$ cat config.mk
export PLATFORM = ihp-sg13g2
export DESIGN_NAME = rf_write_arbiter
export DESIGN_NICKNAME = d
export VERILOG_FILES = /design/src/rtl/rf_arb_pkg.sv /design/src/rtl/rf_wr_fifo.sv /design/src/rtl/rf_write_arbiter.sv
export SDC_FILE = /design/constraint.sdc
export NUM_CORES = 1
export LEC_CHECK = 0
export BUFFER_PORTS_ARGS = -buffer_cell sg13g2_buf_2
export CAP_MARGIN = 40
export CORE_MARGIN = 24
export CORE_UTILIZATION = 35
export DETAILED_ROUTE_END_ITERATION = 10
export PLACE_DENSITY = 0.65
export SLEW_MARGIN = 20
export SYNTH_ARGS = -nofsm -noshare
export SYNTH_HDL_FRONTEND = slang
export SYNTH_SLANG_ARGS = --single-unit
$ cat constraint.sdc
create_clock -name clk -period 1.36 [get_ports clk]
set_input_delay 0.272 -clock clk [delete_from_list [all_inputs] [get_ports clk]]
set_output_delay 0.272 -clock clk [all_outputs]
set_load 0.03 [all_outputs]
$ cat src/rtl/rf_arb_pkg.sv
// Shared types for the register-file write arbiter: write entry layout and grant encoding.
package rf_arb_pkg;

  localparam int RF_ADDR_W = 5;
  localparam int RF_DATA_W = 32;

  typedef struct packed {
    logic [RF_ADDR_W-1:0] addr;
    logic [RF_DATA_W-1:0] data;
  } rf_wr_t;

  typedef enum logic [1:0] {
    GNT_NONE,
    GNT_S0,
    GNT_S1
  } rf_gnt_e;

endpackage

$ cat src/rtl/rf_wr_fifo.sv
// Small circular FIFO of pending register writes; exposes every live entry's address
// so the parent can answer hazard queries against buffered writes.
module rf_wr_fifo
  import rf_arb_pkg::*;
#(
  parameter int DEPTH = 2
) (
  input  logic                             clk,
  input  logic                             reset,
  input  logic                             push,
  input  rf_wr_t                           din,
  input  logic                             pop,
  output rf_wr_t                           head,
  output logic                             empty,
  output logic                             full,
  output logic [DEPTH-1:0]                 ent_valid,
  output logic [DEPTH-1:0][RF_ADDR_W-1:0]  ent_addr
);

  localparam int AW = (DEPTH > 1) ? $clog2(DEPTH) : 1;
  localparam int CW = AW + 1;

  rf_wr_t         mem [DEPTH];
  logic [AW-1:0]  wptr;
  logic [AW-1:0]  rptr;
  logic [CW-1:0]  count;
  logic           do_push;
  logic           do_pop;
  logic [AW-1:0]  offset;

  // full is judged on the pre-pop count, so a full FIFO never accepts in its pop cycle
  assign full    = (count == CW'(DEPTH));
  assign empty   = (count == '0);
  assign do_push = push && !full;
  assign do_pop  = pop && !empty;
  assign head    = mem[rptr];

  always_ff @(posedge clk) begin
    if (reset) begin
      wptr  <= '0;
      rptr  <= '0;
      count <= '0;
    end else begin
      if (do_push) wptr <= wptr + AW'(1);
      if (do_pop)  rptr <= rptr + AW'(1);
      count <= count + CW'(do_push) - CW'(do_pop);
    end
  end

  always_ff @(posedge clk) begin
    if (do_push && !reset) mem[wptr] <= din;
  end

  // a slot is live when its distance from the read pointer is below the occupancy
  always_comb begin
    offset    = '0;
    ent_valid = '0;
    ent_addr  = '0;
    for (int i = 0; i < DEPTH; i++) begin
      offset       = AW'(i) - rptr;
      ent_valid[i] = ({1'b0, offset} < count);
      ent_addr[i]  = mem[i].addr;
    end
  end

endmodule

$ cat src/rtl/rf_write_arbiter.sv
// Shares the register-file write port between ALU (s0) and load (s1) writeback FIFOs.
// Define RFARB_RR_EN for round-robin; otherwise s1 has priority with an s0 starvation bound.
module rf_write_arbiter
  import rf_arb_pkg::*;
#(
  parameter int DEPTH     = 2,
  parameter int MAX_BURST = 4
) (
  input  logic                 clk,
  input  logic                 reset,
  input  logic                 s0_valid,
  output logic                 s0_ready,
  input  logic [RF_ADDR_W-1:0] s0_addr,
  input  logic [RF_DATA_W-1:0] s0_data,
  input  logic                 s1_valid,
  output logic                 s1_ready,
  input  logic [RF_ADDR_W-1:0] s1_addr,
  input  logic [RF_DATA_W-1:0] s1_data,
  output logic                 RegWrite,
  output logic [RF_ADDR_W-1:0] a3,
  output logic [RF_DATA_W-1:0] wd3,
  input  logic [RF_ADDR_W-1:0] q_addr,
  output logic                 q_pending
);

  rf_wr_t                          s0_head, s1_head;
  logic                            s0_empty, s0_full, s1_empty, s1_full;
  logic [DEPTH-1:0]                s0_ev, s1_ev;
  logic [DEPTH-1:0][RF_ADDR_W-1:0] s0_ea, s1_ea;
  rf_gnt_e                         gnt;

  rf_wr_fifo #(.DEPTH(DEPTH)) u_fifo_s0 (
    .clk       (clk),
    .reset     (reset),
    .push      (s0_valid),
    .din       ('{addr: s0_addr, data: s0_data}),
    .pop       (gnt == GNT_S0),
    .head      (s0_head),
    .empty     (s0_empty),
    .full      (s0_full),
    .ent_valid (s0_ev),
    .ent_addr  (s0_ea)
  );

  rf_wr_fifo #(.DEPTH(DEPTH)) u_fifo_s1 (
    .clk       (clk),
    .reset     (reset),
    .push      (s1_valid),
    .din       ('{addr: s1_addr, data: s1_data}),
    .pop       (gnt == GNT_S1),
    .head      (s1_head),
    .empty     (s1_empty),
    .full      (s1_full),
    .ent_valid (s1_ev),
    .ent_addr  (s1_ea)
  );

  assign s0_ready = !s0_full;
  assign s1_ready = !s1_full;

`ifdef RFARB_RR_EN
  rf_gnt_e rr_last;

  always_comb begin
    gnt = GNT_NONE;
    if (reset)                     gnt = GNT_NONE;
    else if (!s0_empty && !s1_empty) gnt = (rr_last == GNT_S1) ? GNT_S0 : GNT_S1;
    else if (!s1_empty)            gnt = GNT_S1;
    else if (!s0_empty)            gnt = GNT_S0;
  end

  always_ff @(posedge clk) begin
    if (reset)                 rr_last <= GNT_S1;
    else if (gnt != GNT_NONE)  rr_last <= gnt;
  end
`else
  localparam int BW = $clog2(MAX_BURST + 1);
  logic [BW-1:0] burst_cnt;

  // loads win unless s0 has already waited out MAX_BURST load grants
  always_comb begin
    gnt = GNT_NONE;
    if (reset)                       gnt = GNT_NONE;
    else if (!s0_empty && !s1_empty) gnt = (burst_cnt == BW'(MAX_BURST)) ? GNT_S0 : GNT_S1;
    else if (!s1_empty)              gnt = GNT_S1;
    else if (!s0_empty)              gnt = GNT_S0;
  end

  always_ff @(posedge clk) begin
    if (reset)
      burst_cnt <= '0;
    else if (s0_empty || gnt == GNT_S0)
      burst_cnt <= '0;
    else if (gnt == GNT_S1 && burst_cnt != BW'(MAX_BURST))
      burst_cnt <= burst_cnt + BW'(1);
  end
`endif

  always_comb begin
    RegWrite = 1'b0;
    a3       = '0;
    wd3      = '0;
    unique case (gnt)
      GNT_S0: begin
        RegWrite = 1'b1;
        a3       = s0_head.addr;
        wd3      = s0_head.data;
      end
      GNT_S1: begin
        RegWrite = 1'b1;
        a3       = s1_head.addr;
        wd3      = s1_head.data;
      end
      default: ;
    endcase
  end

  // the head being written this cycle still counts as pending
  always_comb begin
    q_pending = 1'b0;
    for (int i = 0; i < DEPTH; i++) begin
      if (s0_ev[i] && s0_ea[i] == q_addr) q_pending = 1'b1;
      if (s1_ev[i] && s1_ea[i] == q_addr) q_pending = 1'b1;
    end
  end

endmodule

== Yosys cells after proc, flatten, opt, wreduce, memory -nomap -nowiden ==
Memories as Yosys holds them, arrays and structs flattened. A register that Yosys moved wholly into a read port is not among the register bits.
Cells that the tools add are included.

* Bits in writable memories: 148
* Register bits: 11
* Memories kept: 2
* Bits of input ports: 83
* Output and inout port bits: 41

{| class="wikitable"
|+ Memory list
! name !! words !! width !! read ports !! clocked after Yosys merged registers in !! write ports !! RTL line !! RTL
|-
| u_fifo_s0.mem || 2 || 37 || 3 || 1 || 1 || rf_wr_fifo.sv:23 || <nowiki>rf_wr_t mem [DEPTH];</nowiki>
|-
| u_fifo_s1.mem || 2 || 37 || 3 || 1 || 1 || rf_wr_fifo.sv:23 ||
|}

* $add $sub $neg: 13
* Equal/unequal tests: 10
* Muxes and demuxes: 20
* Magnitude comparators: 4
* Reduce and logical (&&, ||, !) cells: 22

{| class="wikitable"
|+ Operators by type and width
! kind !! number
|-
| $pmux 32 s2 || 1
|-
| $eq 5x5->1 || 4
|-
| $mux 1 || 14
|-
| $logic_and 1x1->1 || 12
|-
| $pmux 5 s2 || 1
|-
| $lt 1x2->1 || 4
|-
| $mux 2 || 4
|-
| $eq 2x2->1 const B || 3
|-
| $logic_not 1->1 || 5
|-
| $add 1x1->1 const B || 4
|-
| $add 2x1->2 || 2
|-
| $logic_not 2->1 || 2
|-
| $reduce_or 2->1 || 2
|-
| $sub 1x1->1 const A || 4
|-
| $sub 2x1->2 || 2
|-
| $add 3x1->3 const B || 1
|-
| $eq 3x3->1 const B || 1
|-
| $ne 3x3->1 const B || 1
|-
| $eq 2x1->1 const B || 1
|-
| $logic_or 1x1->1 || 1
|}

== Longest topological paths before layout ==
Gate-level depths: netlist of run 1.

* Depth after elaboration: 9
* Depth in mapped cells: 8
* Mapped depth without buffers: 5

== Modules after synthesis ==
From an unflattened synthesis of run 1, not the netlist that was laid out.

* Cells, all modules: 659
* Area, all modules: 15032.3 um^2

{| class="wikitable"
|+ Modules (own cells, without submodules)
! module !! area an instance (um^2) !! instances !! cells each !! seq. area each (um^2)
|-
| rf_wr_fifo || 6640.7 || 2 || 242 || 3870.1
|-
| rf_write_arbiter || 1750.9 || 1 || 175 || 147.0
|}

== Worst setup path before layout of run 1 ==
Ideal clock, no wire load.

* Kind: input to output
* From: input port reset
* To: output port wd3[10]
* Data arrival time: 1.045 ns
* Path buffers: 3
* Cell stages on the path: 5
* Path slack: 0.043 ns
* Required time: 1.088 ns
* Path through: buf_1 > or3_1 > buf_8 > buf_4 > o21ai_1

* Cells in the longest elaborated chain, start to end: 3

{| class="wikitable"
|+ Ends and longest elaborated chain
! what !! RTL line !! RTL
|-
| from (decl) || rf_write_arbiter.sv:10 || <nowiki>input logic reset,</nowiki>
|-
| $mux 2 * || rf_write_arbiter.sv:83 || <nowiki>if (reset) gnt = GNT_NONE;</nowiki>
|-
| $eq 2x2->1 or $eq 2x1->1 (tied branches) || rf_write_arbiter.sv:103 || <nowiki>unique case (gnt)</nowiki>
|-
| $pmux 32 s2 * || rf_write_arbiter.sv:103 ||
|-
| to (decl) || rf_write_arbiter.sv:21 || <nowiki>output logic [RF_DATA_W-1:0] wd3,</nowiki>
|}

Every way passes the cells marked *; elsewhere a longest branch is shown, timed or not.

== Worst setup path in the final report of run 1 ==
* From: register burst_cnt[0]
* To: output port a3[2]

* Cells in the longest elaborated chain, start to end: 6

{| class="wikitable"
|+ Ends and longest elaborated chain
! what !! RTL line !! RTL
|-
| from (decl) || rf_write_arbiter.sv:78 || <nowiki>logic [BW-1:0] burst_cnt;</nowiki>
|-
| from (signal assigned) || rf_write_arbiter.sv:95 || <nowiki>burst_cnt <= burst_cnt + BW'(1);</nowiki>
|-
| $eq 3x3->1 * || rf_write_arbiter.sv:84 || <nowiki>else if (!s0_empty && !s1_empty) gnt = (burst_cnt == BW'(MAX_BURST)) ? GNT_S0 : GNT_S1;</nowiki>
|-
| $mux 2 * (2 in series) || rf_write_arbiter.sv:84 ||
|-
| $mux 2 * || rf_write_arbiter.sv:83 ||
|-
| $eq 2x2->1 or $eq 2x1->1 (tied branches) || rf_write_arbiter.sv:103 ||
|-
| $pmux 5 s2 * || rf_write_arbiter.sv:103 ||
|-
| to (decl) || rf_write_arbiter.sv:20 || <nowiki>output logic [RF_ADDR_W-1:0] a3,</nowiki>
|}

Marked as above.

==> results of run 1 <==
-- cell type report --
class / instances / area, sq um
clock inverter: 1 / 5.44
timing repair buffer: 212 / 2510
inverter: 4 / 23.6
clock buffer: 49 / 1500
fill: 2361 / 21800
tie: 161 / 1170
multi-input combinational: 424 / 5760
sequential: 161 / 7890
-- layer usage --
metal,wire (um),GRT usage,share of wire
Metal5,0,0,0
Metal4,71,0,0.0026
Metal2,13800,0.130,0.50
Metal3,13600,0.106,0.49
-- stage by stage --
stage | instance area (sq um) | setup TNS, ns | setup WS (ns)
after CTS | 18500 | -10.40 | -0.305
after global placement | 16700 | -0.776 | -0.0773
after global routing | 18900 | -11.99 | -0.347
after detailed placement | 16700 | -1.21 | -0.0991
after floorplan | 15600 | 0 | 0.0431
final | 18900 | -8.88 | -0.270
-- kinds of logic after synthesis --
group           synth area share
simple gates              0.0739
mux                        0.236
compound gates            0.0587
buf+inv                   0.0590
flops                      0.546
xor+xnor                  0.0251
other cells             0.000503
-- cells in the final DEF (no fill, tap or decap), types with 24 or more instances in the layout --
| master | n |
|---|---|
| tiehi | 161 |
| o21ai_1 | 42 |
| a21oi_1 | 47 |
| buf_1 | 32 |
| nor2b_1 | 38 |
| nand2_1 | 24 |
| buf_2 | 137 |
| dfrbpq_1 | 158 |
| buf_8 | 55 |
| mux2_1 | 188 |
-- worst max-delay path, cell delays in order, from the launching register on --
cell,delay [ns]
dfrbpq_2,0.19
nor2_2,0.08
a21oi_2,0.08
nor3_2,0.12
buf_8,0.12
buf_8,0.08
buf_16,0.07
nand2_1,0.05
o21ai_1,0.06
buf_2,0.15
-- flip-flops by register name (all words and copies together) (netlist names), named ones only --
name and count:
burst_cnt 3, u_fifo_s1.wptr 1, u_fifo_s0.mem 74, u_fifo_s0.wptr 1, u_fifo_s1.rptr 1, u_fifo_s1.count 2, u_fifo_s0.count 2, u_fifo_s0.rptr 1
u_fifo_s1.mem 74
-- how the worst max path moves through the flow --
| stage | to | cells after the start | slack, ns |
|---|---|---|---|
| 3_3_place_gp | wd3[14] | 8 | -0.08 |
| 6_report | a3[2] | 9 | -0.27 |
| 4_1_cts | a3[4] | 6 | -0.31 |
| 5_1_grt | wd3[14] | 7 | -0.35 |
| 3_5_place_dp | wd3[14] | 8 | -0.1 |
| 2_1_floorplan | wd3[10] | 5 | 0.04 |
-- power breakdown --
group / total, mW / internal (mW) / switching [mW]
clock network: 5.04 / 3.49 / 1.55
logic: 2.28 / 1.37 / 0.914
registers: 8.42 / 7.98 / 0.434
-- timing repair --
item / CTS / global route
hold endpoints to repair: 0 / 0
setup buffers: 8 / 5
pin swaps: 37 / 7
resized for setup: 33 / 35
setup endpoints to repair: 38 / 57
==> summary.md, run 1 <==
| Metric | Value |
|---|---|
| Status | `finished with violations` |
| Failing checks | `max-fanout violations, negative setup slack` |
| Mapped Cells | `around 630` |
| Maximum VDD drop | `around 8500 uV` |
| Worst EP arrival | `between 1 and 1.5 ns` |
| Hold path depth | `2` |
| Avg WL per Cell | `27.1 um` |
| MaxCap Viol Count | `0` |
| Register-to-Register Path Depth | `7` |
| Reg2reg start | `u_fifo_s0.count[0]$_SDFF_PP0_` |
| Die X-Extent | `approximately 250 um` |
| Gr usage total | `0.0586` |
| Top-count cell post-synth | `mux2_1` |
| Synth warn | `1` |
| Crit Path Category | `register to output port` |
| Final Util | `0.464` |
| Clock slew at reported path FFs | `0.03 ns` |
| Hold/Removal Path Class | `primary input to register` |
| GR Overflow Total | `0` |
| Number of global-route vias before repair | `about 6.0k` |
| Commonest cells in the netlist | `188 x mux2_1, 161 x dfrbpq_1, 47 x a21oi_1, 42 x o21ai_1, 40 x nand2_1` |
| Pleak | `1500 nW` |
| Initial antenna violation count | `0` |
| Boundary pin count | `between 100 and 150` |
| Hold Crit Start | `s1_addr[1]` |
| Startpoint Class | `register` |
| First-pass GRT wire length | `between 40000 and 50000 um` |
| Latest clock arrival within the worst-skew pair | `~0.37 ns` |
| DRC violation count after routing | `0` |
| CP endpoint kind | `output port` |
| R2R Setup Slk | `~0.080 ns` |
| # clock sinks | `about 160` |
| Total CTS buffers | `just under 50` |
| CP max FO | `8` |
| Clock tree root driver cell | `buf_8` |
| Slew headroom | `0.886` |
| Hold EP | `u_fifo_s1.mem[0][33]$_DFFE_PP_` |
| Vias | `approximately 5.2k` |
| WHS | `roughly 0.096 ns` |
| Gpl congestion | `around 0.50` |
| Avg Inst Size Synth | `~23 sq um` |
| Final nets | `~1.1k` |
| Hold buffers post-CTS | `0` |
| Placed Cells | `~950` |
| Pre-antenna DRT Iters | `5` |
| Mapped cell area | `between 0.01 and 0.015 sq mm` |
| DPL Wire Length | `approximately 22000 um` |
| CTS Buffer Depth | `3` |
| Port Buf Inserts | `123` |
| Cell area power density | `about 830 mW/mm^2` |
| Area contributors post-synth | `dfrbpq_1 55%, mux2_1 24%, buf_8 3.3%` |
| Yosys top cell area share | `0.546` |
| Pwr Total | `approximately 16 mW` |
| Final wirelength | `around 27000 um` |
| Worst R2R End | `u_fifo_s0.mem[0][22]$_DFFE_PP_` |
| Share of cells above drive strength 1 | `0.262` |
| Core area | `roughly 0.04 sq mm` |
| Post-synth top area cell | `dfrbpq_1` |
| Primary FF master, synth | `dfrbpq_1` |
| H-tree depth reported by CTS | `5` |
| Area growth from synthesis to layout | `30.7%` |
| Die Footprint | `0.0630 sq mm` |
| Initial drt markers | `150` |
| Final setup margin | `-0.270 ns` |
| # diodes | `0` |
| Setup crit start | `burst_cnt[0]$_SDFFE_PP0P_` |
| Tap Count | `0` |
| Fmax | `approximately 610 MHz` |
| Vias per cell | `slightly above 5` |
| Fin. Hold Viols | `0` |
| Final min period | `~1.6 ns` |
| Worst slew pin tran | `between 0.2 and 0.3 ns` |
| Setup violations, final | `38` |
| Largest net degree at the start of global routing | `17` |
| Post-synthesis register bit count | `161` |
| Max-fanout violation count | `1` |
| Unrepaired setup endpoints after global routing | `true` |
| Netlist cell types | `29` |
| Period utilization | `1.20` |
| Critical Path RT | `around 1.1 ns` |
| Post-route insts no fill | `1012` |
| CTS tree | `done` |
| Post-DRT Antenna Nets | `0` |
| Clock skew | `0.0125 ns` |
| Pins over their slew limit | `0` |
| Register area share after synthesis | `0.546` |
| FP Rows | `53` |
| Chip height | `~250 um` |
| Initial core utilization | `0.355` |
Note: power is estimated with default switching activity, not from simulation.
==> run 2: changes to the inputs <==
- SETUP_SLACK_MARGIN: unset -> 0.05
==> summary.md, run 2 (synthesis gave the netlist of run 1 again) <==
| Metric | Value |
|---|---|
| Clock skew | `0.0174 ns (was 0.0125 ns)` |
| Sum of buffers and inverters on the critical path | `4 (unchanged)` |
| Top flop regs | `u_fifo_s0.mem (74), u_fifo_s1.mem (74), burst_cnt (3) (unchanged)` |
| CP max stage delay | `0.19 ns (about the same)` |
| Boundary pin count | `124 (unchanged)` |
| Unrepaired setup endpoints after global routing | `true (unchanged)` |
| Vias per cell | `5.21 (was 5.11)` |
| # diodes | `0 (unchanged)` |
| DRC violation count after routing | `0 (unchanged)` |
| Latest clock arrival within the worst-skew pair | `0.38 ns (was 0.37 ns)` |
| Critical path depth in cells | `9 (unchanged)` |
| Fin. Hold Viols | `0 (unchanged)` |
| Pins over their slew limit | `0 (unchanged)` |
| Port Buf Inserts | `123 (unchanged)` |
| Maximum VDD drop | `17200 uV (was 8510 uV)` |
| Share of cells above drive strength 1 | `0.283 (was 0.262)` |
| Failing checks | `max-fanout violations, negative setup slack (unchanged)` |
| Metal4 wire len | `150 um (was 71 um)` |
| Critical Path RT | `1.09 ns (about the same)` |
| Worst slew pin tran | `0.181 ns (was 0.285 ns)` |
| Register-to-Register Path Depth | `15 (was 7)` |
| Gr usage total | `0.0604 (was 0.0586)` |
| GR Overflow Total | `0 (unchanged)` |
| Clock slew at reported path FFs | `0.03 ns (about the same)` |
| Final nets | `1111 (was 1096)` |
| WHS | `0.0887 ns (was 0.0958 ns)` |
| Worst EP arrival | `1.44 ns (was 1.36 ns)` |
| MaxCap Viol Count | `0 (unchanged)` |
| Final min period | `1.71 ns (was 1.63 ns)` |
| Pre-CTS WS | `0.00812 ns (was -0.0991 ns)` |
| Worst R2R End | `burst_cnt[2]$_SDFFE_PP0P_ (was u_fifo_s0.mem[0][22]$_DFFE_PP_)` |
| Slew headroom | `0.928 (was 0.886)` |
| Slowest-stage cell, CP | `dfrbpq_2 (unchanged)` |
| Final setup margin | `-0.349 ns (was -0.270 ns)` |
| Crit Path Category | `register to output port (unchanged)` |
| Initial core utilization | `0.355 (unchanged)` |
| WL Metal2 | `15000 um (was 13800 um)` |
| Metal3 routed WL | `13500 um (was 13600 um)` |
| Pre-antenna DRT Iters | `4 (was 5)` |
| R2R Setup Slk | `-0.11 ns (was 0.08 ns)` |
| Tap Count | `0 (unchanged)` |
| CTS tree | `done (unchanged)` |
| Period utilization | `1.26 (was 1.20)` |
| Area growth from synthesis to layout | `31.6% (was 30.7%)` |
| Initial drt markers | `153 (was 150)` |
| Placed Cells | `953 (was 949)` |
| FP Rows | `53 (unchanged)` |
| Startpoint Class | `register (unchanged)` |
| CP endpoint kind | `output port (unchanged)` |
| Highest-count cells in the layout ignoring fill and taps | `188 x mux2_1, 161 x tiehi, 157 x dfrbpq_1, 144 x buf_2, 50 x buf_8 (was 188 x mux2_1, 161 x tiehi, 158 x dfrbpq_1, 137 x buf_2, 55 x buf_8)` |
| Total CTS buffers | `49 (unchanged)` |
| Post-DRT Antenna Nets | `0 (unchanged)` |
| First-pass GRT wire length | `42300 um (was 41300 um)` |
| Hold path depth | `2 (unchanged)` |
| Number of global-route vias before repair | `5991 (was 6023)` |
| Pwr Total | `15.9 mW (was 15.7 mW)` |
| Fmax | `585 MHz (was 614 MHz)` |
| CTS Buffer Depth | `3 (unchanged)` |
| Die Footprint | `0.0630 sq mm (unchanged)` |
| Vias | `5353 (was 5171)` |
| CP max FO | `8 (unchanged)` |
| Pleak | `1500 nW (about the same)` |
| Chip height | `251 um (unchanged)` |
| Final wirelength | `28700 um (was 27400 um)` |
| Most used cell, CP | `buf_2 (was buf_8)` |
| Largest net degree at the start of global routing | `17 (unchanged)` |
| Hold EP | `u_fifo_s0.mem[1][10]$_DFFE_PP_ (was u_fifo_s1.mem[0][33]$_DFFE_PP_)` |
| Cell area power density | `835 mW/mm^2 (was 834 mW/mm^2)` |
| Design Area, Final | `0.0190 sq mm (was 0.0189 sq mm)` |
| Setup violations, final | `42 (was 38)` |
| H-tree depth reported by CTS | `5 (unchanged)` |
| # clock sinks | `161 (unchanged)` |
| Hold Crit Start | `s0_data[10] (was s1_addr[1])` |
| Status | `finished with violations (unchanged)` |
| Max-fanout violation count | `1 (unchanged)` |
| Die X-Extent | `251 um (unchanged)` |
| Core area | `0.0407 sq mm (unchanged)` |
| Most common cell after layout, fill and taps aside | `mux2_1 (unchanged)` |
| Reg2reg start | `burst_cnt[0]$_SDFFE_PP0P_ (was u_fifo_s0.count[0]$_SDFF_PP0_)` |
| Avg WL per Cell | `27.9 um (was 27.1 um)` |
| Hold/Removal Path Class | `primary input to register (unchanged)` |
| Gpl congestion | `0.507 (was 0.500)` |
| DPL Wire Length | `21800 um (was 21600 um)` |
| Cell Chain, Critical Path | `nor2_2 > buf_2 > a21oi_2 > nor3_2 > buf_8 > buf_16 > nand2_2 > o21ai_1 > buf_2 (was nor2_2 > a21oi_2 > nor3_2 > buf_8 > buf_8 > buf_16 > nand2_1 > o21ai_1 > buf_2)` |
| Clock tree root driver cell | `buf_8 (unchanged)` |
| Initial antenna violation count | `0 (unchanged)` |
| Delay-heaviest family, CP | `buffers and inverters (unchanged)` |
| Post-route insts no fill | `1027 (was 1012)` |
| Post-DP Area | `0.0168 sq mm (was 0.0167 sq mm)` |
run 2: cell count changes in the layout (fill, tap and decap cells not counted), sizes merged:
cell,previous run,this run
buf,261,276
run 2: what timing repair did:
action | 4_1_cts | 5_1_grt
pin swaps | 8 | 22
setup buffers | 21 | 9
resized for setup | 66 | 28
setup endpoints to repair | 51 | 46
hold buffers | 0 | 0
cloned | 0 | 0
run 2: power breakdown:
part,switching (mW),internal (mW),total [mW]
sequential,0.436,7.98,8.42
combinational,0.976,1.37,2.34
clock,1.60,3.49,5.09
total,3.01,12.8,15.9
run 2: how the worst max path moves through the flow:
stage / start / end / slack, ns
2_1_floorplan: u_fifo_s0.count[0]$_SDFF_PP0_ / wd3[14] / 0.08
6_report: burst_cnt[1]$_SDFFE_PP0P_ / a3[4] / -0.35
4_1_cts: burst_cnt[0]$_SDFFE_PP0P_ / a3[4] / -0.33
5_1_grt: burst_cnt[0]$_SDFFE_PP0P_ / wd3[28] / -0.44
3_5_place_dp: reset / wd3[27] / 0.008
3_3_place_gp: reset / wd3[27] / 0.006
run 2: area by class of cell:
class                   instances  area, sq um
repair buffers                227         2510
inverters                       4         23.6
multi-input cells             424         5890
clock buffers                  49         1500
clock inverters                 1         5.44
fillers                      2339        21700
tie cells                     161         1170
flip-flops and latches        161         7890
run 2: per-layer routing:
layer,vias to the layer above,track usage,share of wire
Metal1,2976,-,-
Metal2,2353,0.140,0.52
Metal3,24,0.105,0.47
Metal4,0,0,0.0052
Metal5,-,0,0
run 2: per-stage QoR:
step / setup TNS, ns / utilization
final: -11.47 / 0.467
after global routing: -15.59 / 0.467
after CTS: -11.43 / 0.462
after detailed placement: 0 / 0.412
after global placement: 0 / 0.412
after floorplan: 0 / -
==> run 3: changes to the inputs <==
- SKIP_LAST_GASP: unset -> 1
- SLEW_MARGIN: 20 -> unset
==> summary.md, run 3 (synthesis gave the netlist of run 1 again) <==
| Metric | Value |
|---|---|
| Status | `finished with violations (unchanged)` |
| Failing checks | `max-fanout violations, negative setup slack (unchanged)` |
| Pleak | `1510 nW (was 1500 nW)` |
| Worst slew pin tran | `0.181 ns (about the same)` |
| Clock tree root driver cell | `buf_8 (unchanged)` |
| GR peak layer | `Metal2 (unchanged)` |
| Final setup margin | `-0.366 ns (was -0.349 ns)` |
| R2R Setup Slk | `-0.09 ns (was -0.11 ns)` |
| Cell Chain, Critical Path | `nor2_2 > buf_2 > a21oi_2 > nor3_2 > buf_8 > buf_16 > nand2_2 > o21ai_1 > buf_2 (unchanged)` |
| Metal4 wire len | `257 um (was 150 um)` |
| Slew headroom | `0.928 (about the same)` |
| Cell area power density | `841 mW/mm^2 (was 835 mW/mm^2)` |
| Maximum VDD drop | `17200 uV (about the same)` |
| Top flop regs | `u_fifo_s0.mem (74), u_fifo_s1.mem (74), burst_cnt (3) (unchanged)` |
| Initial drt markers | `134 (was 153)` |
| Final nets | `1108 (was 1111)` |
| Clock slew at reported path FFs | `0.03 ns (about the same)` |
| Worst R2R End | `burst_cnt[1]$_SDFFE_PP0P_ (was burst_cnt[2]$_SDFFE_PP0P_)` |
| Vias | `5330 (was 5353)` |
| Critical Path RT | `1.09 ns (about the same)` |
| Gr usage total | `0.0604 (unchanged)` |
| Area growth from synthesis to layout | `30.3% (was 31.6%)` |
| Register-to-Register Path Depth | `15 (unchanged)` |
| Gpl congestion | `0.507 (unchanged)` |
| Avg WL per Cell | `27.7 um (was 27.9 um)` |
| GR Overflow Total | `0 (unchanged)` |
| Final setup TNS | `-11.77 ns (was -11.47 ns)` |
| Fmax | `579 MHz (was 585 MHz)` |
| # diodes | `0 (unchanged)` |
| First-pass GRT wire length | `42300 um (about the same)` |
| Delay-heaviest family, CP | `buffers and inverters (unchanged)` |
| Crit Path Category | `register to output port (unchanged)` |
| Latest clock arrival within the worst-skew pair | `0.38 ns (about the same)` |
| FP Rows | `53 (unchanged)` |
| CP endpoint kind | `output port (unchanged)` |
| Worst EP arrival | `1.45 ns (was 1.44 ns)` |
| Unrepaired setup endpoints after global routing | `true (unchanged)` |
| Metal3 global-route usage | `0.105 (about the same)` |
| DPL Wire Length | `21800 um (unchanged)` |
| Tap Count | `0 (unchanged)` |
| Setup violations, final | `42 (unchanged)` |
| Total CTS buffers | `49 (unchanged)` |
| Internal power | `12.8 mW (about the same)` |
| CTS Buffer Depth | `3 (unchanged)` |
| Max-fanout violation count | `1 (unchanged)` |
| Final min period | `1.73 ns (was 1.71 ns)` |
| Number of global-route vias before repair | `5993 (was 5991)` |
| Die X-Extent | `251 um (unchanged)` |
| Sum of buffers and inverters on the critical path | `4 (unchanged)` |
| CP endpoint | `a3[4] (unchanged)` |
| H-tree depth reported by CTS | `5 (unchanged)` |
| Initial core utilization | `0.355 (unchanged)` |
| Metal2 usage | `0.141 (was 0.140)` |
| Share of cells above drive strength 1 | `0.277 (was 0.283)` |
| Switching Share | `0.190 (about the same)` |
| Die Footprint | `0.0630 sq mm (unchanged)` |
| # clock sinks | `161 (unchanged)` |
| CP max stage delay | `0.19 ns (about the same)` |
| Reg2reg start | `burst_cnt[0]$_SDFFE_PP0P_ (unchanged)` |
| Gate power share | `0.146 (was 0.148)` |
| Boundary pin count | `124 (unchanged)` |
| Setup crit start | `burst_cnt[1]$_SDFFE_PP0P_ (unchanged)` |
| Sequential power share | `0.533 (was 0.531)` |
| Pins over their slew limit | `0 (unchanged)` |
| Core area | `0.0407 sq mm (unchanged)` |
| CP max FO | `8 (unchanged)` |
| Clock skew | `0.0177 ns (was 0.0174 ns)` |
| Slowest-stage cell, CP | `dfrbpq_2 (unchanged)` |
| Pre-antenna DRT Iters | `5 (was 4)` |
| Post-route insts no fill | `1024 (was 1027)` |
| Metal3 routed WL | `13400 um (was 13500 um)` |
| Highest-count cells in the layout ignoring fill and taps | `188 x mux2_1, 161 x tiehi, 159 x dfrbpq_1, 145 x buf_2, 47 x buf_1 (was 188 x mux2_1, 161 x tiehi, 157 x dfrbpq_1, 144 x buf_2, 50 x buf_8)` |
| DRC violation count after routing | `0 (unchanged)` |
| CTS tree | `done (unchanged)` |
| Most used cell, CP | `buf_2 (unchanged)` |
| Startpoint Class | `register (unchanged)` |
| Final wirelength | `28400 um (was 28700 um)` |
| Clock power share | `0.322 (was 0.321)` |
| Hold/Removal Path Class | `primary input to register (unchanged)` |
| Critical path depth in cells | `9 (unchanged)` |
| Most common cell after layout, fill and taps aside | `mux2_1 (unchanged)` |
| Port Buf Inserts | `123 (unchanged)` |
| WL Metal2 | `14700 um (was 15000 um)` |
| Largest net degree at the start of global routing | `17 (unchanged)` |
| Pre-CTS WS | `0.00812 ns (unchanged)` |
| P_sw | `3.00 mW (was 3.01 mW)` |
| Post-DRT Antenna Nets | `0 (unchanged)` |
| Vias per cell | `5.21 (about the same)` |
| Chip height | `251 um (unchanged)` |
| Placed Cells | `953 (unchanged)` |
| Routing usage on Metal4 | `0 (unchanged)` |
| Period utilization | `1.27 (was 1.26)` |
| Fin. Hold Viols | `0 (unchanged)` |
| MaxCap Viol Count | `0 (unchanged)` |
| Initial antenna violation count | `0 (unchanged)` |
| Filler Cell Count | `2353 (was 2339)` |
==> run 3: changes by cell type in the layout (fill, tap and decap cells not counted), sizes merged <==
| cell | change |
|---|---|
| buf | -3 |
==> run 3: worst register-to-register path: cells and delay by family (launching register included) <==
family                 cells  stage delay, ns
buffers and inverters     11            0.72
flip-flops                 1            0.20
AO/OA/AOI/OAI              1            0.14
AND/OR/NAND/NOR            3            0.26
==> run 3: layer usage <==
layer,vias to the layer above,part of all wire
Metal2,2309,0.52
Metal5,-,0.00077
Metal1,2969,-
Metal4,4,0.0091
Metal3,48,0.47
==> run 3: area by class of cell <==
class                   count  area, sq um  share of cell area
clock buffers              49         1500              0.0800
clock inverters             1         5.44            0.000289
inverters                   4         21.8             0.00116
multi-input cells         424         5880               0.313
flip-flops and latches    161         7890               0.420
tie cells                 161         1170              0.0621
repair buffers            224         2330               0.124
==> run 3: power by group through the flow <==
stage,combinational [mW],sequential [mW],clock [mW]
5_1_grt,2.52,8.52,5.40
3_5_place_dp,2.19,8.48,0
6_report,2.30,8.42,5.09
3_3_place_gp,2.18,8.45,0
4_1_cts,2.30,8.43,5.16
2_1_floorplan,1.70,8.32,0
==> run 3: how the worst min path moves through the flow <==
stage	cells past startpoint	slack [ns]	end	from
2_1_floorplan	1	0.29	burst_cnt[0]$_SDFFE_PP0P_	burst_cnt[0]$_SDFFE_PP0P_
3_5_place_dp	1	0.31	u_fifo_s1.mem[0][7]$_DFFE_PP_	u_fifo_s1.mem[0][7]$_DFFE_PP_
6_report	2	0.09	u_fifo_s0.mem[1][10]$_DFFE_PP_	s0_data[10]
4_1_cts	2	0.06	u_fifo_s0.mem[1][10]$_DFFE_PP_	s0_data[10]
3_3_place_gp	1	0.31	u_fifo_s1.mem[0][10]$_DFFE_PP_	u_fifo_s1.mem[0][10]$_DFFE_PP_
5_1_grt	2	0.01	u_fifo_s1.mem[1][8]$_DFFE_PP_	s1_data[8]
==> run 3: timing repair <==
action,4_1_cts,5_1_grt
endpoints found under the hold margin,0,0
endpoints found under the setup margin,51,46
resized for setup,58,16
setup buffers,21,5
pin swaps,4,7
gates cloned,0,0
hold buffers,0,0
==> run 3: metrics by stage <==
| stage | cell area [sq um] | power [mW] | utilization | hold WS [ns] |
|---|---|---|---|---|
| floorplan | 15600 | 10.0 | - | 0.293 |
| global placement | 16800 | 10.6 | 0.412 | 0.307 |
| detailed placement | 16800 | 10.7 | 0.412 | 0.309 |
| CTS | 18800 | 15.9 | 0.461 | 0.0646 |
| global route | 18800 | 16.4 | 0.462 | 0.0123 |
| finish | 18800 | 15.8 | 0.462 | 0.0889 |
